===== src/rtl/menu_pkg.sv =====
// Shared definitions for the menu controller: key codes, FSM states and menu rows.
package menu_pkg;

    localparam logic [7:0] KEY_NONE  = 8'h00;
    localparam logic [7:0] KEY_UP    = 8'h52;
    localparam logic [7:0] KEY_DOWN  = 8'h51;
    localparam logic [7:0] KEY_LEFT  = 8'h50;
    localparam logic [7:0] KEY_RIGHT = 8'h4F;
    localparam logic [7:0] KEY_ENTER = 8'h28;
    localparam logic [7:0] KEY_ESC   = 8'h29;

    localparam logic ROW_PLAYERS = 1'b0;
    localparam logic ROW_START   = 1'b1;

    localparam logic [3:0] LEVEL_BLACK = 4'd0;
    localparam logic [3:0] LEVEL_FULL  = 4'd15;

    typedef enum logic [2:0] {
        MENU          = 3'd0,
        FADE_OUT      = 3'd1,
        FADE_IN       = 3'd2,
        GAME          = 3'd3,
        FADE_OUT_MENU = 3'd4,
        FADE_IN_MENU  = 3'd5
    } menu_state_t;

    // True for the four states in which the fade sequencer is stepping.
    function automatic logic is_fade_state(input menu_state_t s);
        return (s == FADE_OUT) || (s == FADE_IN) ||
               (s == FADE_OUT_MENU) || (s == FADE_IN_MENU);
    endfunction

    // True for the states that brighten the screen.
    function automatic logic is_fade_in_state(input menu_state_t s);
        return (s == FADE_IN) || (s == FADE_IN_MENU);
    endfunction

endpackage


===== src/rtl/menu_controller_fade.sv =====
// Frame-timed brightness stepper: holds each level for FADE_FRAMES frame_start
// pulses and reports done when a step would pass the end of the range.
module fade_sequencer
    import menu_pkg::*;
#(
    parameter int FADE_FRAMES = 2
) (
    input  logic       vga_clk,
    input  logic       reset_n,
    input  logic       i_start,
    input  logic       i_active,
    input  logic       i_direction,
    input  logic       i_frame_start,
    output logic [3:0] o_level,
    output logic       o_done
);

    localparam int              CW        = $clog2(FADE_FRAMES + 1);
    localparam logic [CW-1:0]   LAST_STEP = CW'(FADE_FRAMES - 1);

    logic [CW-1:0] r_count;
    logic [3:0]    r_level;
    logic          w_step;
    logic          w_at_end;

    // A step happens on the last held frame; the end of range depends on direction.
    always_comb begin
        w_step   = i_active && i_frame_start && (r_count == LAST_STEP);
        w_at_end = i_direction ? (r_level == LEVEL_FULL) : (r_level == LEVEL_BLACK);
        o_done   = w_step && w_at_end;
    end

    // Frame counter and brightness level; level is held (not wrapped) at the end of range.
    always_ff @(posedge vga_clk) begin
        if (!reset_n) begin
            r_count <= '0;
            r_level <= LEVEL_FULL;
        end else if (i_start) begin
            r_count <= '0;
        end else if (i_active && i_frame_start) begin
            if (r_count == LAST_STEP) begin
                r_count <= '0;
                if (!w_at_end) begin
                    r_level <= i_direction ? (r_level + 4'd1) : (r_level - 4'd1);
                end
            end else begin
                r_count <= r_count + {{(CW-1){1'b0}}, 1'b1};
            end
        end
    end

    assign o_level = r_level;

endmodule


===== src/rtl/menu_controller.sv =====
// Menu screen sequencer: keyboard edge detection, cursor/player-count config,
// and the fade transitions between the menu image and the game map.
module menu_controller
    import menu_pkg::*;
#(
    parameter int NUM_ITEMS   = 2,
    parameter int MIN_PLAYERS = 2,
    parameter int MAX_PLAYERS = 6,
    parameter int FADE_FRAMES = 2
) (
    input  logic       vga_clk,
    input  logic       reset_n,
    input  logic [7:0] keycode,
    input  logic       frame_start,
    output logic       cursor_row,
    output logic [2:0] num_players,
    output logic [3:0] fade_level,
    output logic       show_game,
    output logic       start_game,
    output logic       busy
);

    localparam logic [2:0] MIN_P    = 3'(MIN_PLAYERS);
    localparam logic [2:0] MAX_P    = 3'(MAX_PLAYERS);
    localparam logic       LAST_ROW = 1'(NUM_ITEMS - 1);

    menu_state_t r_state, w_state_next;
    logic        r_cursor_row, w_cursor_next;
    logic [2:0]  r_players, w_players_next;
    logic        r_show_game, w_show_next;
    logic        r_start_game, w_start_next;
    logic        r_busy, w_busy_next;
    logic [7:0]  r_prev_key;
    logic        w_press;
    logic        w_fade_start;
    logic        w_fade_done;
    logic [3:0]  w_fade_level;

    assign w_press = (keycode != KEY_NONE) && (r_prev_key == KEY_NONE);

    fade_sequencer #(
        .FADE_FRAMES (FADE_FRAMES)
    ) u_fade (
        .vga_clk       (vga_clk),
        .reset_n       (reset_n),
        .i_start       (w_fade_start),
        .i_active      (is_fade_state(r_state)),
        .i_direction   (is_fade_in_state(r_state)),
        .i_frame_start (frame_start),
        .o_level       (w_fade_level),
        .o_done        (w_fade_done)
    );

    // Next-state and next-output decode; keys only act in MENU/GAME, frames only in fades.
    always_comb begin
        w_state_next   = r_state;
        w_cursor_next  = r_cursor_row;
        w_players_next = r_players;
        w_show_next    = r_show_game;
        w_start_next   = 1'b0;
        w_busy_next    = r_busy;
        w_fade_start   = 1'b0;
        case (r_state)
            MENU: begin
                if (w_press) begin
                    case (keycode)
                        KEY_UP:    w_cursor_next = (r_cursor_row == ROW_PLAYERS) ? r_cursor_row
                                                                                 : r_cursor_row - 1'b1;
                        KEY_DOWN:  w_cursor_next = (r_cursor_row == LAST_ROW) ? r_cursor_row
                                                                              : r_cursor_row + 1'b1;
                        KEY_LEFT:  w_players_next = ((r_cursor_row == ROW_PLAYERS) && (r_players > MIN_P))
                                                    ? r_players - 3'd1 : r_players;
                        KEY_RIGHT: w_players_next = ((r_cursor_row == ROW_PLAYERS) && (r_players < MAX_P))
                                                    ? r_players + 3'd1 : r_players;
                        KEY_ENTER: begin
                            if (r_cursor_row == ROW_START) begin
                                w_state_next = FADE_OUT;
                                w_busy_next  = 1'b1;
                                w_fade_start = 1'b1;
                            end else begin
                                w_state_next = r_state;
                            end
                        end
                        default: w_state_next = r_state;
                    endcase
                end else begin
                    w_state_next = r_state;
                end
            end
            FADE_OUT: begin
                if (w_fade_done) begin
                    w_state_next = FADE_IN;
                    w_show_next  = 1'b1;
                    w_start_next = 1'b1;
                end else begin
                    w_state_next = r_state;
                end
            end
            FADE_IN: begin
                if (w_fade_done) begin
                    w_state_next = GAME;
                    w_busy_next  = 1'b0;
                end else begin
                    w_state_next = r_state;
                end
            end
            GAME: begin
                if (w_press && (keycode == KEY_ESC)) begin
                    w_state_next = FADE_OUT_MENU;
                    w_busy_next  = 1'b1;
                    w_fade_start = 1'b1;
                end else begin
                    w_state_next = r_state;
                end
            end
            FADE_OUT_MENU: begin
                if (w_fade_done) begin
                    w_state_next = FADE_IN_MENU;
                    w_show_next  = 1'b0;
                end else begin
                    w_state_next = r_state;
                end
            end
            FADE_IN_MENU: begin
                if (w_fade_done) begin
                    w_state_next = MENU;
                    w_busy_next  = 1'b0;
                end else begin
                    w_state_next = r_state;
                end
            end
            default: begin
                w_state_next = MENU;
                w_busy_next  = 1'b0;
            end
        endcase
    end

    // State, configuration and output registers plus the key-edge history.
    always_ff @(posedge vga_clk) begin
        if (!reset_n) begin
            r_state      <= MENU;
            r_cursor_row <= ROW_PLAYERS;
            r_players    <= MIN_P;
            r_show_game  <= 1'b0;
            r_start_game <= 1'b0;
            r_busy       <= 1'b0;
            r_prev_key   <= KEY_NONE;
        end else begin
            r_state      <= w_state_next;
            r_cursor_row <= w_cursor_next;
            r_players    <= w_players_next;
            r_show_game  <= w_show_next;
            r_start_game <= w_start_next;
            r_busy       <= w_busy_next;
            r_prev_key   <= keycode;
        end
    end

    assign cursor_row  = r_cursor_row;
    assign num_players = r_players;
    assign fade_level  = w_fade_level;
    assign show_game   = r_show_game;
    assign start_game  = r_start_game;
    assign busy        = r_busy;

endmodule

===== config.mk =====
export PLATFORM = ihp-sg13g2
export DESIGN_NAME = menu_controller
export DESIGN_NICKNAME = d
export VERILOG_FILES = /design/src/rtl/menu_pkg.sv /design/src/rtl/menu_controller_fade.sv /design/src/rtl/menu_controller.sv
export SDC_FILE = /design/constraint.sdc
export NUM_CORES = 1
export LEC_CHECK = 0
export CAP_MARGIN = 10
export CORE_ASPECT_RATIO = 1.25
export CORE_MARGIN = 20
export CORE_UTILIZATION = 55
export CTS_BUF_LIST = sg13g2_buf_4
export CTS_CLUSTER_DIAMETER = 80
export DETAILED_ROUTE_END_ITERATION = 10
export DONT_BUFFER_PORTS = 1
export HOLD_SLACK_MARGIN = 0.08
export PLACE_DENSITY = 0.74
export SYNTH_ARGS = -nofsm -noshare
export SYNTH_HDL_FRONTEND = slang
export SYNTH_HIERARCHICAL = 1
export SYNTH_SLANG_ARGS = --single-unit

===== constraint.sdc =====
create_clock -name vga_clk -period 4.3 [get_ports vga_clk]
set_input_delay 0.86 -clock vga_clk [delete_from_list [all_inputs] [get_ports vga_clk]]
set_output_delay 0.86 -clock vga_clk [all_outputs]
set_load 0.05 [all_outputs]

===== ihp-sg13g2_excerpts/config.mk =====
# From ihp-sg13g2/config.mk (excerpt)
# A value set with ?= is a default, which the design's own settings replace.
export DONT_USE_CELLS += \
sg13g2_lgcp_1 \
sg13g2_sighold \
sg13g2_slgcp_1 \
sg13g2_dfrbp_2
export MIN_ROUTING_LAYER    ?= Metal2
export MAX_ROUTING_LAYER    ?= Metal5

===== ihp-sg13g2_excerpts/tech.lef =====
# From ihp-sg13g2/lef/sg13g2_tech.lef (excerpt)
LAYER Metal2
  TYPE ROUTING ;
  DIRECTION VERTICAL ;
  PITCH 0.48 ;
  WIDTH 0.20 ;
END Metal2
LAYER Metal3
  TYPE ROUTING ;
  DIRECTION HORIZONTAL ;
  PITCH 0.42 ;
  WIDTH 0.20 ;
END Metal3
LAYER Metal4
  TYPE ROUTING ;
  DIRECTION VERTICAL ;
  PITCH 0.48 ;
  WIDTH 0.20 ;
END Metal4
LAYER Metal5
  TYPE ROUTING ;
  DIRECTION HORIZONTAL ;
  PITCH 0.42 ;
  WIDTH 0.20 ;
END Metal5
# From ihp-sg13g2/lef/sg13g2_stdcell.lef (excerpt)
SITE CoreSite
  CLASS CORE ;
  SIZE 0.48 BY 3.78 ;
END CoreSite

===== ihp-sg13g2_excerpts/setRC.tcl =====
# From ihp-sg13g2/setRC.tcl (excerpt)
# Resistance in kohm and capacitance in pF, per um of wire. Final timing uses extracted values instead.
set_layer_rc -layer Metal2 -resistance 2.53519E-03 -capacitance 1.69121E-04
set_layer_rc -layer Metal3 -resistance 1.54329E-03 -capacitance 1.82832E-04
set_layer_rc -layer Metal4 -resistance 6.31424E-04 -capacitance 1.66454E-04
set_layer_rc -layer Metal5 -resistance 6.84051E-04 -capacitance 8.57431E-05
set_wire_rc -signal -resistance 2.07259E-03 -capacitance 1.73072E-04
set_wire_rc -clock -resistance 2.48603E-03 -capacitance 1.44812E-04

===== ihp-sg13g2_excerpts/cells.lib =====
/* An excerpt, not the whole library; the values are those that the flow read. Cells: for some kinds
   of gate, the type with the most total area after synthesis (run 1). It also covers part of the
   worst setup path after layout (run 1). Some of that path's arcs have their delay table, with only
   the index points near the path's slews and loads. Of an arc's conditions, only those that set its
   delay on the path are kept. Further tables are examples, with their first few index points only.
   Everything else is left out. */
/* ihp-sg13g2/lib/sg13g2_stdcell_typ_1p20V_25C.lib */
library (sg13g2_stdcell_typ_1p20V_25C) {
  delay_model : table_lookup;
  capacitive_load_unit (1,pf);
  leakage_power_unit : "1pW";
  time_unit : "1ns";
  voltage_unit : "1V";
  input_threshold_pct_fall : 50;
  input_threshold_pct_rise : 50;
  nom_temperature : 25;
  nom_voltage : 1.2;
  output_threshold_pct_fall : 50;
  output_threshold_pct_rise : 50;
  slew_lower_threshold_pct_fall : 20;
  slew_lower_threshold_pct_rise : 20;
  slew_upper_threshold_pct_fall : 80;
  slew_upper_threshold_pct_rise : 80;
  operating_conditions (sg13g2_stdcell_typ_1p20V_25C) {
    process : 1;
    temperature : 25;
    voltage : 1.2;
  }
  lu_table_template (TIMING_DELAY_7x7ds1) {
    variable_1 : input_net_transition;
    variable_2 : total_output_net_capacitance;
  }
  power_lut_template (passive_POWER_7x1ds1) {
    variable_1 : input_transition_time;
  }
  cell (sg13g2_a21oi_1) {
    area : 9.072;
    pin (Y) {
      direction : "output";
      function : "!((A1*A2)+B1)";
      timing () {
        related_pin : "A2";
        timing_sense : negative_unate;
        timing_type : combinational;
        cell_fall (TIMING_DELAY_7x7ds1) {
          index_1 ("0.0186, 0.0966");
          index_2 ("0.001, 0.0234, 0.039");
          values ( \
            "0.0437264, 0.138243, 0.202253", \
            "0.0725252, 0.175583, 0.240124" \
          );
        }
      }
    }
    pin (A1) {
      direction : "input";
      capacitance : 0.00301392;
    }
    pin (A2) {
      direction : "input";
      capacitance : 0.00304949;
    }
    pin (B1) {
      direction : "input";
      capacitance : 0.00287829;
    }
  }
  cell (sg13g2_and2_1) {
    area : 9.072;
    cell_leakage_power : 137.61;
    pin (X) {
      direction : "output";
      function : "(A*B)";
    }
    pin (A) {
      direction : "input";
      capacitance : 0.00254256;
    }
    pin (B) {
      direction : "input";
      capacitance : 0.00253612;
    }
  }
  cell (sg13g2_and3_1) {
    area : 12.7008;
    pin (X) {
      direction : "output";
      function : "(A*B*C)";
      timing () {
        related_pin : "A";
        timing_sense : positive_unate;
        timing_type : combinational;
        cell_rise (TIMING_DELAY_7x7ds1) {
          index_1 ("0.0186, 0.0966");
          index_2 ("0.001, 0.0234");
          values ( \
            "0.0899004, 0.165508", \
            "0.1217, 0.197818" \
          );
        }
      }
    }
    pin (A) {
      direction : "input";
      capacitance : 0.00253572;
    }
    pin (B) {
      direction : "input";
      capacitance : 0.00251441;
    }
    pin (C) {
      direction : "input";
      capacitance : 0.00252248;
    }
  }
  cell (sg13g2_dfrbpq_1) {
    area : 48.9888;
    cell_leakage_power : 510.516;
    pin (Q) {
      direction : "output";
      function : "IQ";
      timing () {
        related_pin : "CLK";
        timing_sense : non_unate;
        timing_type : rising_edge;
        cell_rise (TIMING_DELAY_7x7ds1) {
          index_1 ("0.0186, 0.0966, 0.174");
          index_2 ("0.001, 0.0234");
          values ( \
            "0.156312, 0.221556", \
            "0.193883, 0.259702", \
            "0.219552, 0.28525" \
          );
        }
      }
    }
    pin (CLK) {
      direction : "input";
      capacitance : 0.00276968;
      internal_power () {
        rise_power (passive_POWER_7x1ds1) {
          index_1 ("0.0186, 0.0966, 0.174");
          values ( \
            "0.0110468, 0.0106605, 0.0106869" \
          );
        }
      }
    }
    pin (D) {
      direction : "input";
      capacitance : 0.00141962;
    }
    pin (RESET_B) {
      direction : "input";
      capacitance : 0.00508666;
    }
    ff (IQ,IQN) {
      clear : "RESET_B'";
      clocked_on : "CLK";
      next_state : "D";
    }
  }
  cell (sg13g2_mux2_2) {
    area : 19.9584;
    pin (X) {
      direction : "output";
      function : "(!S*A0)+(S*A1)";
      timing () {
        related_pin : "A1";
        timing_sense : positive_unate;
        timing_type : combinational;
        cell_rise (TIMING_DELAY_7x7ds1) {
          index_1 ("0.0186, 0.0966");
          index_2 ("0.001, 0.0468, 0.078");
          values ( \
            "0.0843377, 0.16754, 0.211775", \
            "0.120523, 0.205087, 0.24939" \
          );
        }
      }
    }
    pin (A0) {
      direction : "input";
      capacitance : 0.00277208;
    }
    pin (A1) {
      direction : "input";
      capacitance : 0.00287527;
    }
    pin (S) {
      direction : "input";
      capacitance : 0.00504218;
    }
  }
  cell (sg13g2_nand2_1) {
    area : 7.2576;
    cell_leakage_power : 81.2456;
    pin (Y) {
      direction : "output";
      function : "!(A*B)";
      timing () {
        related_pin : "B";
        timing_sense : negative_unate;
        timing_type : combinational;
        cell_fall (TIMING_DELAY_7x7ds1) {
          index_1 ("0.0186, 0.0966, 0.174");
          index_2 ("0.001, 0.0234");
          values ( \
            "0.0350609, 0.128175", \
            "0.0596944, 0.16506", \
            "0.0739712, 0.196359" \
          );
        }
      }
    }
    pin (A) {
      direction : "input";
      capacitance : 0.00288593;
    }
    pin (B) {
      direction : "input";
      capacitance : 0.00297812;
    }
  }
  cell (sg13g2_nor2b_1) {
    area : 9.072;
    pin (Y) {
      direction : "output";
      function : "!(A+!B_N)";
      timing () {
        related_pin : "B_N";
        timing_sense : positive_unate;
        timing_type : combinational;
        cell_rise (TIMING_DELAY_7x7ds1) {
          index_1 ("0.0186, 0.0966, 0.174");
          index_2 ("0.001, 0.0234, 0.039");
          values ( \
            "0.0718906, 0.203199, 0.292994", \
            "0.105429, 0.236985, 0.327056", \
            "0.126989, 0.258726, 0.348764" \
          );
        }
      }
    }
    pin (A) {
      direction : "input";
      capacitance : 0.00292348;
    }
    pin (B_N) {
      direction : "input";
      capacitance : 0.00226593;
    }
  }
  cell (sg13g2_nor4_2) {
    area : 21.7728;
    cell_leakage_power : 199.535;
    pin (Y) {
      direction : "output";
      function : "!(A+B+C+D)";
    }
    pin (A) {
      direction : "input";
      capacitance : 0.00575888;
    }
    pin (B) {
      direction : "input";
      capacitance : 0.00571716;
    }
    pin (C) {
      direction : "input";
      capacitance : 0.00567206;
    }
    pin (D) {
      direction : "input";
      capacitance : 0.00553397;
    }
  }
  cell (sg13g2_o21ai_1) {
    area : 9.072;
    pin (Y) {
      direction : "output";
      function : "!((A1+A2)*B1)";
      timing () {
        related_pin : "B1";
        timing_sense : negative_unate;
        timing_type : combinational;
        when : "(!A1 * A2)";
        cell_rise (TIMING_DELAY_7x7ds1) {
          index_1 ("0.0186, 0.0966");
          index_2 ("0.0234, 0.039");
          values ( \
            "0.103863, 0.156151", \
            "0.147256, 0.200681" \
          );
        }
      }
    }
    pin (A1) {
      direction : "input";
      capacitance : 0.00337155;
    }
    pin (A2) {
      direction : "input";
      capacitance : 0.0033406;
    }
    pin (B1) {
      direction : "input";
      capacitance : 0.00320963;
    }
  }
}

Cells and area after synthesis (run 1), for the excerpt's cell types
Cells by type: dfrbpq_1 (count 24, total area 1175.7 µm²); nand2_1 (count 16, total area 116.1 µm²); and2_1 (count 12, total area 108.9 µm²); nor4_2 (count 5, total area 108.9 µm²); a21oi_1 (count 11, total area 99.8 µm²); o21ai_1 (count 9, total area 81.6 µm²); and3_1 (count 4, total area 50.8 µm²); nor2b_1 (count 4, total area 36.3 µm²); mux2_2 (count 1, total area 20.0 µm²); other types (26) (count 79, total area 849.1 µm²); all cells (count 165, total area 2647.1 µm²).

Worst setup path after layout (run 1), arc by arc
Loads are pin plus wire capacitance. Wire resistance can move a delay away from a plain table lookup.

Kind: flip-flop to flip-flop. Clock arrival at the launching flip-flop: 0.1840 ns.

Arcs: dfrbpq_1 (pins CLK->Q, edges rise->rise, input wire delay 0.0000 ns, input transition 0.0404 ns, load capacitance 0.0229 pF, cell delay 0.2305 ns); nor2b_1 (pins B_N->Y, edges rise->rise, input wire delay 0.0003 ns, input transition 0.0994 ns, load capacitance 0.0153 pF, cell delay 0.1903 ns); nand2_1 (pins B->Y, edges rise->fall, input wire delay 0.0001 ns, input transition 0.1448 ns, load capacitance 0.0038 pF, cell delay 0.0832 ns); o21ai_1 (pins B1->Y, edges fall->rise, input wire delay 0.0000 ns, input transition 0.0545 ns, load capacitance 0.0266 pF, cell delay 0.1344 ns); and4_1 (pins D->X, edges rise->rise, input wire delay 0.0005 ns, input transition 0.2870 ns, load capacitance 0.0108 pF, cell delay 0.2489 ns); mux2_2 (pins A1->X, edges rise->rise, input wire delay 0.0001 ns, input transition 0.0732 ns, load capacitance 0.0279 pF, cell delay 0.1589 ns); and3_1 (pins A->X, edges rise->rise, input wire delay 0.0003 ns, input transition 0.0761 ns, load capacitance 0.0176 pF, cell delay 0.1694 ns); nor2b_1 (pins B_N->Y, edges rise->rise, input wire delay 0.0002 ns, input transition 0.0870 ns, load capacitance 0.0087 pF, cell delay 0.1466 ns); nor3_1 (pins C->Y, edges rise->fall, input wire delay 0.0001 ns, input transition 0.0952 ns, load capacitance 0.0056 pF, cell delay 0.0617 ns); a221oi_1 (pins B2->Y, edges fall->rise, input wire delay 0.0000 ns, input transition 0.0539 ns, load capacitance 0.0176 pF, cell delay 0.2684 ns); a21o_1 (pins A1->X, edges rise->rise, input wire delay 0.0002 ns, input transition 0.2755 ns, load capacitance 0.0047 pF, cell delay 0.1785 ns); a21oi_1 (pins A2->Y, edges rise->fall, input wire delay 0.0000 ns, input transition 0.0406 ns, load capacitance 0.0028 pF, cell delay 0.0595 ns).

Arrival: 2.1160 ns. Required time: 4.3685 ns. Slack: 2.2526 ns.

==> run summary, run 1 <==
The run finished with clean final reports. The total number of vias was 1140. The worst-case setup margin in the final layout is 2250 ps, and the initial core utilization is 0.600.

Fraction of post-synthesis cell area in the top cell type by area: 0.444. Setup repair after global routing left no endpoint under its margin. For this run, the number of Yosys warnings is 4. Counting stages on the worst path, the most repeated cell is sg13g2_nor2b_1. Once placement completed, the tool counted placed cells totaling 184.

At the worst endpoint, the arrival time is 2120 ps. In this run the worst path has a maximum fanout of 6. For flop-to-flop paths, the worst setup slack is 2250 ps.

After clock tree synthesis, the flow added hold-fix buffers numbering 0. The run gives 0 as the number of failing hold endpoints at the final stage. Summing all flip-flop and latch instances after layout gives 0.00118 sq mm. Counting the fill cells in the layout gives 236. The classification of the worst-slack hold path is reg -> reg. The type of destination of the critical path is a flop. For the number of distinct library cell variants in the gate-level netlist after synthesis, the log shows 35. Predominant post-synthesis flop cell: sg13g2_dfrbpq_1. Measured along the y axis, the die boundary spans 118 um. The number of antenna-violating nets in the routed design is 0. After detailed routing, the average wire length per cell comes to 21.5 um. The sum of overflow across all layers after global routing is 0, and the final estimated routing congestion in global placement is 0.493.

After synthesis, the mean cell area works out to 16.0 sq um. The tools report the global-route track usage on Metal4 as 0. For the worst-skew pair, the clock arrives at the later sink with an insertion delay of 190 ps. In the final timing run, aggregate negative setup slack is 0 ps. Once the clock tree was built, the resizer swapped 0 gates to a different size. Counting flops and latches in the post-synthesis netlist gives 24.

Cell internal power was estimated by the tool at 357 uW. The share of total power consumed by net switching was 0.156; the detailed-route wire length was 4070 um. The number of antenna diodes in the final layout is 0.

The run gives 0.062 as the relative contribution of combinational cells to total power. The slowest stage of the critical path belongs to the cell sg13g2_a221oi_1. Most common cell in the synthesized netlist: sg13g2_dfrbpq_1. The hold path startpoint was u_fade/r_count[1]. The run gives 0.0120 sq mm as the area of the die. IR analysis of the VDD net gives a maximum drop of 0.000954 V.

The tools report the wire length of the first global-routing pass as 6450 um. Measured in cells, the most critical reg-to-reg path has a length of 11. The ratio of final minimum period to clock period works out to 0.476. Kind of critical path: reg -> reg. Along the worst hold path, the cell count comes to 2. The final layout contains 202 nets. Dividing the detail-routed via count by the number of cells gives 6.03. The worst slew margin relative to its limit was 0.860. The number of clock buffers added by TritonCTS is 5. Timing analysis after detailed placement gives a worst setup slack of 2290 ps. Once the clock tree was built, the setup fixing pass inserted 0 buffers. The all-layer global routing usage is 0.0485.

The tapcell count was 0; the max-fanout violation count was 0. For the number of cells produced by synthesis, the log shows 165. The number of clock sinks is 24. The worst register-to-register path ends at r_state[0]. The first detailed-routing pass ran for 4 iterations. The area of the core was 0.00441 sq mm. Input and output buffers added on the ports amount to 0. The part of the power in registers was 0.735; the max-cap check violation count was 0. TritonCTS built the clock tree. The achievable clock frequency was 488 MHz; the largest buffer count on any clock path was 2. Traced cell by cell, the critical path runs through nor2b_1 -> nand2_1 -> o21ai_1 -> and4_1 -> mux2_2 -> and3_1 -> nor2b_1 -> nor3_1 -> a221oi_1 -> a21o_1 -> a21oi_1. The initial antenna violation count came out at 0.

The launching element type of the critical path was a flop. The worst hold path terminates at u_fade/r_count[1]. Metal2 is the most crowded layer. Entering global routing, the biggest net connects 22 pins. The transition time at the pin with the least slew margin is 351 ps, and the max-slew violation count is 0. The detailed router finished its first iteration with 54 violations. After legalization and detailed placement, the total HPWL measured 3260 um.

The analysis attributes to net switching a power of 65.9 uW. The multi-input combinational cells in the finished layout cover a total of 0.00130 sq mm. Setup violations remaining at the end of the flow were counted as 0. The cell type with the largest total area after synthesis was sg13g2_dfrbpq_1. The tree is rooted in a sg13g2_buf_4.

The share of layout cells above drive strength 1 was 0.0847. The die is 102 um wide. The completed layout was analyzed and its total power is 423 uW. The commonest cells after synthesis are 24 x sg13g2_dfrbpq_1, 16 x sg13g2_nand2_1, 12 x sg13g2_and2_1. The logs give 1062 for the via count of the first global-routing pass and 22 for the number of I/O pins. The area growth from synthesis to final layout came out at 5.83%. Subtracting the final worst setup slack from the clock period gives 2050 ps. The power density over cell area is 151 mW/mm^2, and the total number of H-tree levels is 2. The number of DRC violations after detailed routing was 0; the count of standard-cell rows was 19. The tools report the Metal2 demand-to-capacity share in global routing as 0.142.

The largest stage delay on the critical path works out to 270 ps. Summed over all cells, the static leakage comes to 109 nW. Sorting the synthesized cells by area gives the leading types as sg13g2_dfrbpq_1 44%, sg13g2_nand2_1 4.4%, sg13g2_nor4_2 4.1%. The clock input transition at the sequential cells of the worst setup and hold paths works out to 40 ps. The sequential share of the synthesized area was 0.444. The finished layout holds 189 standard cells, fillers aside. Worst-case clock skew: 4.56 ps. In this run the cell area of the synthesized design comes to 0.00265 sq mm. The clock network fraction of total power is 0.203.

The Metal3 routing resource usage after global routing was 0.0634. The tools report the required time of the worst setup path as 4370 ps. The worst register-to-register path begins at r_state[0].
==> worst max-delay path by stage <==
stage                      startpoint         end  slack [ps]  cells past startpoint
after CTS                  r_state[0]  r_state[0]        2280                     11
after detailed placement   r_state[0]  r_state[0]        2290                     11
after global routing       r_state[0]  r_state[0]        2110                     11
after global placement    frame_start  r_state[0]        2370                      7
after floorplan           frame_start  r_state[0]        2400                      8
final                      r_state[0]  r_state[0]        2250                     11
==> through the flow <==
| stage | utilization | cell area (sq um) | hold WS, ps |
|---|---|---|---|
| after CTS | 0.635 | 2800 | 290 |
| final | 0.635 | 2800 | 288 |
| after global routing | 0.635 | 2800 | 305 |
| after floorplan | - | 2810 | 262 |
| after global placement | 0.618 | 2730 | 275 |
| after detailed placement | 0.618 | 2730 | 277 |
==> cells in the final DEF (no fill, tap or decap), types with 3 or more instances in the layout <==
master	n
sg13g2_a21oi_1	11
sg13g2_and2_1	12
sg13g2_and3_1	4
sg13g2_buf_1	3
sg13g2_buf_4	5
sg13g2_dfrbpq_1	24
sg13g2_inv_1	7
sg13g2_mux2_1	5
sg13g2_nand2_1	16
sg13g2_nand2b_1	3
sg13g2_nand3_1	10
sg13g2_nand4_1	5
sg13g2_nor2_1	8
sg13g2_nor2b_1	4
sg13g2_nor3_1	9
sg13g2_nor4_1	3
sg13g2_nor4_2	5
sg13g2_o21ai_1	9
sg13g2_or3_1	3
sg13g2_tiehi	24
==> critical path, delay by kind of cell, from the launching register on <==
family	cells	cell delay, ps
flip-flops	1	230
AO/OA/AOI/OAI	4	640
multiplexers	1	160
AND/OR/NAND/NOR	6	900
==> routing by layer <==
metal	vias up	routed length, um
Metal4	0	60
Metal3	18	1510
Metal5	-	0
Metal1	622	-
Metal2	500	2500
==> cell type report <==
cell class                      instances  area share
Sequential cell                        24       0.420
Multi-Input combinational cell        124       0.464
Tie cell                               24      0.0622
Timing Repair Buffer                    3     0.00777
Inverter                                9      0.0201
Clock buffer                            5      0.0259
==> state kept, by name, summed over array words and instances (netlist names) <==
name and count:
busy 1, cursor_row 1, num_players 3, r_prev_key 8, r_state 3, show_game 1, start_game 1, u_fade/o_level 4
u_fade/r_count 2
==> power groups by stage <==
| stage | registers, mW | logic, mW | clock network, mW |
|---|---|---|---|
| 3_5_place_dp | 0.315 | 0.0254 | 0 |
| 6_report | 0.311 | 0.0262 | 0.0859 |
| 4_1_cts | 0.311 | 0.0257 | 0.0883 |
| 3_3_place_gp | 0.315 | 0.0250 | 0 |
| 2_1_floorplan | 0.313 | 0.0276 | 0 |
| 5_1_grt | 0.312 | 0.0291 | 0.0960 |
==> cell families (layout without fill, tap and decap cells) <==
logic type      after synthesis  after routing  share of synthesized area
xor+xnor                      4              4                     0.0219
mux                           6              6                     0.0418
flops                        24             24                      0.444
simple gates                 89             89                      0.336
compound gates               25             25                     0.0918
buf+inv                      15             17                     0.0589
other cells                   2             24                    0.00548
Note: power is estimated with default switching activity, not from simulation.
==> run 2, diff against run 1 <==
--- a/config.mk
+++ b/config.mk
@@ -14,7 +14,7 @@
 export DETAILED_ROUTE_END_ITERATION = 10
 export DONT_BUFFER_PORTS = 1
 export HOLD_SLACK_MARGIN = 0.08
-export PLACE_DENSITY = 0.74
+export PLACE_DENSITY = 0.77
 export SYNTH_ARGS = -nofsm -noshare
 export SYNTH_HDL_FRONTEND = slang
 export SYNTH_HIERARCHICAL = 1
==> constraint.sdc (replaced) <==
create_clock -name vga_clk -period 1.8 [get_ports vga_clk]
set_input_delay 0.36 -clock vga_clk [delete_from_list [all_inputs] [get_ports vga_clk]]
set_output_delay 0.36 -clock vga_clk [all_outputs]
set_load 0.05 [all_outputs]
==> run 2 against run 1 <==
Clock power increased by 140%. Clock-buffer cell count unchanged. Core utilization increased by 2.8 points. Worst hold slack got worse by 32 ps. Non-clock buffer count increased by 13. Combinational power increased to 2.8 times the previous value. Clock skew about the same. Critical path type unchanged. Largest power group unchanged.
==> run summary, run 2 (synthesized netlist as in run 1, its figures left out) <==
After clock tree synthesis, the clock-pin slew on the worst setup and hold paths is 40 ps. The area growth from synthesis to final layout was 10.4%; the count of standard-cell rows was 19. The analysis attributes to cell leakage a power of 102 nW.

At the pin with the least slew margin, the transition time is 319 ps. The utilization after layout was 0.662. The logs give 215 for the final net count and 3400 um for the half-perimeter wire length of the detailed placement result.

Once detail routing completed, the nets flagged for antenna violations numbered 0. Relative contribution of combinational cells to total power: 0.072. The run gives 1139 as the via count of the first global-routing pass. The first routing iteration left 84 violations. The max-fanout violation count was 0; the largest fanout on the critical path was 5. Across the run, the number of max-cap violations was 0. The first global-routing pass estimated 6870 um of wire. The logs give 0 for the initial antenna violation count and 0.726 for the part of the power in registers.

The number of antenna diodes in the final layout is 0. Clock tree synthesis found a total of 24 sinks. Derived from the worst setup path, the maximum achievable clock frequency is 565 MHz. Entering global routing, the biggest net connects 22 pins.

At the worst endpoint, the required time is 1870 ps. The clock network fraction of total power is 0.202. The worst slew margin relative to its limit was 0.873. The analysis attributes to net switching a power of 162 uW. The peak supply drop came out at 0.00296 V. By instance count, the cell type seen most on the critical path is sg13g2_buf_2. For the worst setup path, the data arrival time is 1830 ps. The CTS buffer count is 5, and the cell area after placement is 0.00277 sq mm. The tools report the internal power as 861 uW.

Ratio of final minimum period to clock period: 0.983. The tapcell count came out at 0. In this run the number of H-tree levels came out at 2. The register with the most flip-flops in the final layout is r_prev_key. The first detailed-routing pass took 4 iterations.

In the routed layout, each cell is associated on average with a via count of 6.04. The number of buffers inserted by port buffering works out to 0. The critical path in this run is classified as reg -> reg. The max-slew violation count is 0. The tree is rooted in a sg13g2_buf_4. In the routed design, unresolved DRC markers number 0.

TritonCTS built the clock tree. The sum of overflow across all layers after global routing came out at 0. The worst path in the final design needs a cycle of 1770 ps, including I/O delays and setup.

Counting along the longest clock path gives a buffer depth of 2. The die covers 0.0120 sq mm. The logs give 0.0508 for the all-layer global routing usage and 0.00441 sq mm for the area of the core. The largest stage delay on the critical path was 220 ps.

STA classifies the critical path endpoint as a flop. The flip-flop count of the largest register, all copies and words added came out at 8. The worst-case clock skew came out at 4.38 ps. The slowest stage of the critical path is the sg13g2_dfrbpq_2 cell.

Summed over all layers, the routed wires come to 4470 um. The tools report the final estimated routing congestion in global placement as 0.494. The run gives 0 as the number of failing hold endpoints at the final stage. In the layout the commonest cells are 24 x sg13g2_tiehi, 22 x sg13g2_dfrbpq_1, 16 x sg13g2_nand2_1. The width of the die was 102 um.

Initial core utilization: 0.600. The flow ran to the end, and the final reports show no timing, DRC or antenna violations. The detailed-route wire length per cell was 22.1 um; the total number of vias was 1221. The height of the die was 118 um; the total of hold buffers inserted after clock tree synthesis was 0. The most frequent standard cell in the layout excluding fill and tap cells was sg13g2_tiehi.

For the worst-skew pair, the clock arrives at the later sink with an insertion delay of 190 ps. Once layout is done, the placed cells without fillers occupy 0.00292 sq mm. For this design the ratio of total power to cell area is 350 mW/mm^2. The share of layout cells above drive strength 1 came out at 0.114. The path class of the tightest hold or removal check is in -> reg. Setup violations remaining at the end of the flow were counted as 0.

Pin placement for this block handled 22 I/O pins. The worst setup path is launched from a flop. Traced cell by cell, the critical path runs through inv_1 -> nand2_1 -> o21ai_1 -> buf_2 -> nor4_2 -> mux2_2 -> and3_2 -> nor2b_2 -> nor3_1 -> a221oi_1 -> buf_2 -> nand3b_1 -> a21oi_1. Share of total power consumed by net switching: 0.159.
-- run 2: per-layer routing --
metal / up-vias / routed length (um) / GRT usage
Metal1: 646 / - / -
Metal2: 539 / 2640 / 0.145
Metal3: 36 / 1630 / 0.0678
Metal4: 0 / 192 / 0.000816
Metal5: - / 0 / 0
-- run 2: path summary, 6_finish.rpt --
check	cells past startpoint	to	slack, ps	startpoint
hold reg to reg	2	u_fade/r_count[1]	300	u_fade/r_count[1]
setup reg to reg	13	busy	30	r_state[0]
hold / removal	1	r_prev_key[5]	260	keycode[5]
setup / recovery	13	busy	30	r_state[0]
-- run 2: cell type report --
type / instances / area (sq um)
Sequential cell: 24 / 1180
Inverter: 9 / 56.2
Multi-Input combinational cell: 124 / 1300
Timing Repair Buffer: 16 / 136
Clock buffer: 5 / 72.6
Tie cell: 24 / 174
Fill cell: 231 / 1490
-- run 2: timing repair --
action	CTS	global route
pin swaps	1	2
setup buffers	2	5
gates cloned	0	0
setup endpoints to repair	3	3
gates resized for setup	0	5
-- run 2: power by group through the flow --
stage | registers, mW | clock network, mW | logic [mW]
2_1_floorplan | 0.749 | 0 | 0.0659
3_3_place_gp | 0.751 | 0 | 0.0596
3_5_place_dp | 0.752 | 0 | 0.0620
4_1_cts | 0.743 | 0.214 | 0.0642
5_1_grt | 0.744 | 0.235 | 0.0815
6_report | 0.744 | 0.207 | 0.0732
-- run 2: per-stage QoR --
stage	setup slack (ps)	instances	total power, mW	TNS, ps	hold WS (ps)
6_report	31.4	202	1.02	0	256
5_1_grt	-59.3	202	1.06	-137	244
4_1_cts	39.9	197	1.02	0	253
3_5_place_dp	-87.8	190	0.814	-198	285
3_3_place_gp	40.9	190	0.811	0	271
2_1_floorplan	15.9	187	0.814	0	262
-- run 2: worst max-delay path, delay by kind of cell, from the launching register on --
kind / cells / cell delay [ps]
simple gates: 6 / 660
compound gates: 3 / 320
buf+inv: 3 / 300
flops: 1 / 220
mux: 1 / 160
==> run 3, diff against run 2 <==
--- a/config.mk
+++ b/config.mk
@@ -6,15 +6,17 @@
 export NUM_CORES = 1
 export LEC_CHECK = 0
 export CAP_MARGIN = 10
+export CELL_PAD_IN_SITES_DETAIL_PLACEMENT = 2
+export CELL_PAD_IN_SITES_GLOBAL_PLACEMENT = 2
 export CORE_ASPECT_RATIO = 1.25
 export CORE_MARGIN = 20
-export CORE_UTILIZATION = 55
+export CORE_UTILIZATION = 38
 export CTS_BUF_LIST = sg13g2_buf_4
 export CTS_CLUSTER_DIAMETER = 80
 export DETAILED_ROUTE_END_ITERATION = 10
 export DONT_BUFFER_PORTS = 1
 export HOLD_SLACK_MARGIN = 0.08
-export PLACE_DENSITY = 0.77
+export PLACE_DENSITY = 0.79
 export SYNTH_ARGS = -nofsm -noshare
 export SYNTH_HDL_FRONTEND = slang
 export SYNTH_HIERARCHICAL = 1
==> run 3 against run 2 <==
Global-route usage increased by 0.12 points. Sequential power about the same. Power increased by 1.5%. Via count increased by 2.7%. Core utilization decreased by 21 points. Critical path type unchanged. Highest routed layer unchanged. Worst hold slack got worse by 9.2 ps. Final area increased by 0.74%. Sequential share of layout area decreased by 0.36 points. Worst setup slack got worse by 10 ps. Cell count increased by 1.5%. Routed wire length increased by 25%. Register-to-register slack about the same.
==> run summary, run 3 (synthesized netlist as in run 1, its figures left out) <==
For this design, the sink count on the clock tree is 24. The first routing iteration left 36 violations. The power density over cell area works out to 353 mW/mm^2. For the via count of the first global-routing pass, the log shows 1290. The most frequent standard cell in the layout excluding fill and tap cells is sg13g2_tiehi. The logs give 5 for the CTS buffer count and 0 for the tapcell count. The tools report the clock network fraction of total power as 0.212. The type of destination of the critical path was a flop.

The run gives 0.073 as the relative contribution of combinational cells to total power. The run gives 0 as the max-fanout violation count. The worst register-to-register path ends at busy. For the number of failing hold endpoints at the final stage, the log shows 0.

The critical path in this run is classified as reg -> reg. The detailed-route wire length per cell is 27.2 um, and the reported leakage power is 222 nW. The run finished with clean final reports. The register name with the most flops is r_prev_key. The region available for standard cell placement spans 0.00647 sq mm. Port buffering added 0 buffers. After detailed placement, the design holds a cell count of 189. The run gives 22 as the number of I/O pins. The maximum number of pins on one net before global-route repair is 22. Counting along the longest clock path gives a buffer depth of 2.

Worst flop-to-flop path startpoint: r_state[0]. The clock period minus final worst setup slack was 1780 ps; the wire length of the first global-routing pass was 8680 um. Walking the worst path, the cells encountered are nor2b_2 -> nand2_1 -> o21ai_1 -> buf_2 -> nor4_2 -> mux2_2 -> and3_2 -> nor2b_2 -> nor3_2 -> a221oi_1 -> buf_2 -> nand3b_1 -> a21oi_1.

The number of vias per cell after detailed routing was 6.12; the part of the power in registers was 0.715. Once layout is complete, the cells apart from fillers number 205. The slowest stage of the critical path is the sg13g2_dfrbpq_2 cell.

TritonCTS built the clock tree. For the pin with the worst max-slew slack, the measured transition is 333 ps. The ratio of final minimum period to clock period is 0.988, and the max-slew violation count is 0. The global-route track usage on Metal4 is 0, and the required time of the worst setup path is 1870 ps. The count of nets left with antenna violations once routing finished came out at 0. The number of antenna diodes in the final layout is 0. After clock tree synthesis, the flow added hold-fix buffers numbering 0.

The total number of vias was 1254; the largest stage delay on the critical path was 210 ps. VDD sags by at most 0.00355 V. The die is 115 um wide. Setup repair after global routing could not meet its margin everywhere. The flip-flop count of the largest register, all copies and words added was 8; the Metal2 demand-to-capacity share in global routing was 0.147. For the sum of overflow across all layers after global routing, the log shows 0.

The largest fanout on the critical path came out at 5. The worst hold path begins at reset_n. Timing analysis after detailed placement gives a worst setup slack of -190 ps. The Metal3 routing resource usage after global routing was 0.0693; the worst slew margin relative to its limit was 0.867. The share of layout cells above drive strength 1 works out to 0.122.

The area growth from synthesis to final layout is 11.2%. In this run the worst hold path is classified as in -> reg. The run gives 0.0520 as the all-layer global routing usage. Between clock sinks in the finished design, the worst skew comes to 7.39 ps. The run gives 0.476 as the final estimated routing congestion in global placement. The share of total power consumed by net switching was 0.174; the initial antenna violation count was 0.

The floorplan step set the die height to 133 um. The final layout contains routed wiring with a total length of 5570 um. The die covers 0.0153 sq mm. The number of DRC violations after detailed routing is 0, and the first-pass iteration count of the detailed router is 4. The tools report the worst-case register-to-register setup slack as 20 ps.

The worst-case setup margin in the final layout came out at 21.2 ps. The busiest metal layer after global routing was Metal2. For hold timing, the worst endpoint is u_fade/o_level[3].

For this design the total switching power over the nets is 180 uW. Based on the critical path, the design can be clocked at up to 562 MHz. The initial core utilization was 0.409; the final-layout fill cell count was 448. Row generation in the floorplan step produced 23 rows. The internal power is 859 uW. The later pin in the worst-skew pair is clocked with a latency of 190 ps. At the end of the flow, the number of nets in the layout was 218. STA puts the critical path data arrival time at 1850 ps. The root buffer cell chosen for the clock tree is sg13g2_buf_4. Total number of H-tree levels: 2. The tools report the max-cap check violation count as 0.

The top cell types in the final layout, fill and taps aside, are 24 x sg13g2_tiehi, 23 x sg13g2_dfrbpq_1, 17 x sg13g2_buf_1. Setup violations remaining at the end of the flow were counted as 0. The tools report the launching element type of the critical path as a flop. The number of cells on the worst reg-to-reg path came out at 13. Detailed placement finished with a half-perimeter wire length of 4110 um.

The hold-critical path depth is 1, and the clock input transition at the sequential cells of the worst setup and hold paths is 50 ps.
==> run 3: critical path, delay by kind of cell, from the launching register on <==
family	cells	cell delay [ps]
mux	1	160
simple gates	7	760
buf+inv	2	230
compound gates	3	310
flops	1	210
==> run 3: stage by stage <==
step | cell area (sq um) | util | total power [mW] | TNS, ps | hold slack, ps
5_1_grt | 2940 | 0.455 | 1.07 | -172 | 237
6_report | 2940 | 0.455 | 1.04 | 0 | 247
3_3_place_gp | 2770 | 0.427 | 0.813 | -6.05 | 273
3_5_place_dp | 2770 | 0.427 | 0.817 | -534 | 279
4_1_cts | 2870 | 0.443 | 1.04 | 0 | 246
2_1_floorplan | 2810 | - | 0.814 | 0 | 262
==> run 3: worst max-delay path by stage <==
stage                    start         end  slack (ps)  depth (start not counted)
finish              r_state[0]        busy          20                         13
global route        r_state[0]        busy         -90                         13
CTS                 r_state[0]        busy          30                         12
detailed placement  r_state[0]        busy        -190                         11
global placement    r_state[0]        busy          -6                         11
floorplan           r_state[0]  r_state[0]          20                         12
==> run 3: final cells by class <==
| type | instances | area [sq um] | area share |
|---|---|---|---|
| repair buffers | 19 | 142 | 0.0481 |
| inverters | 9 | 58.1 | 0.0197 |
| clock buffers | 5 | 72.6 | 0.0246 |
| multi-input cells | 124 | 1320 | 0.449 |
| tie cells | 24 | 174 | 0.0591 |
| flip-flops and latches | 24 | 1180 | 0.400 |
==> run 3: layer usage <==
layer / routed length (um) / vias to the layer above
Metal1: - / 655
Metal2: 3520 / 576
Metal3: 1940 / 23
Metal4: 111 / 0
Metal5: 0 / -
==> run 3: timing repair <==
| action | 4_1_cts | 5_1_grt |
|---|---|---|
| resized for setup | 2 | 6 |
| pin swaps | 2 | 4 |
| setup buffers | 3 | 8 |
| endpoints found under the setup margin | 3 | 3 |
==> run 3: power groups by stage <==
stage	clock network (mW)	logic [mW]	registers [mW]
global placement	0	0.0616	0.751
floorplan	0	0.0659	0.749
detailed placement	0	0.0649	0.753
CTS	0.228	0.0681	0.744
global route	0.246	0.0844	0.744
finish	0.220	0.0759	0.743
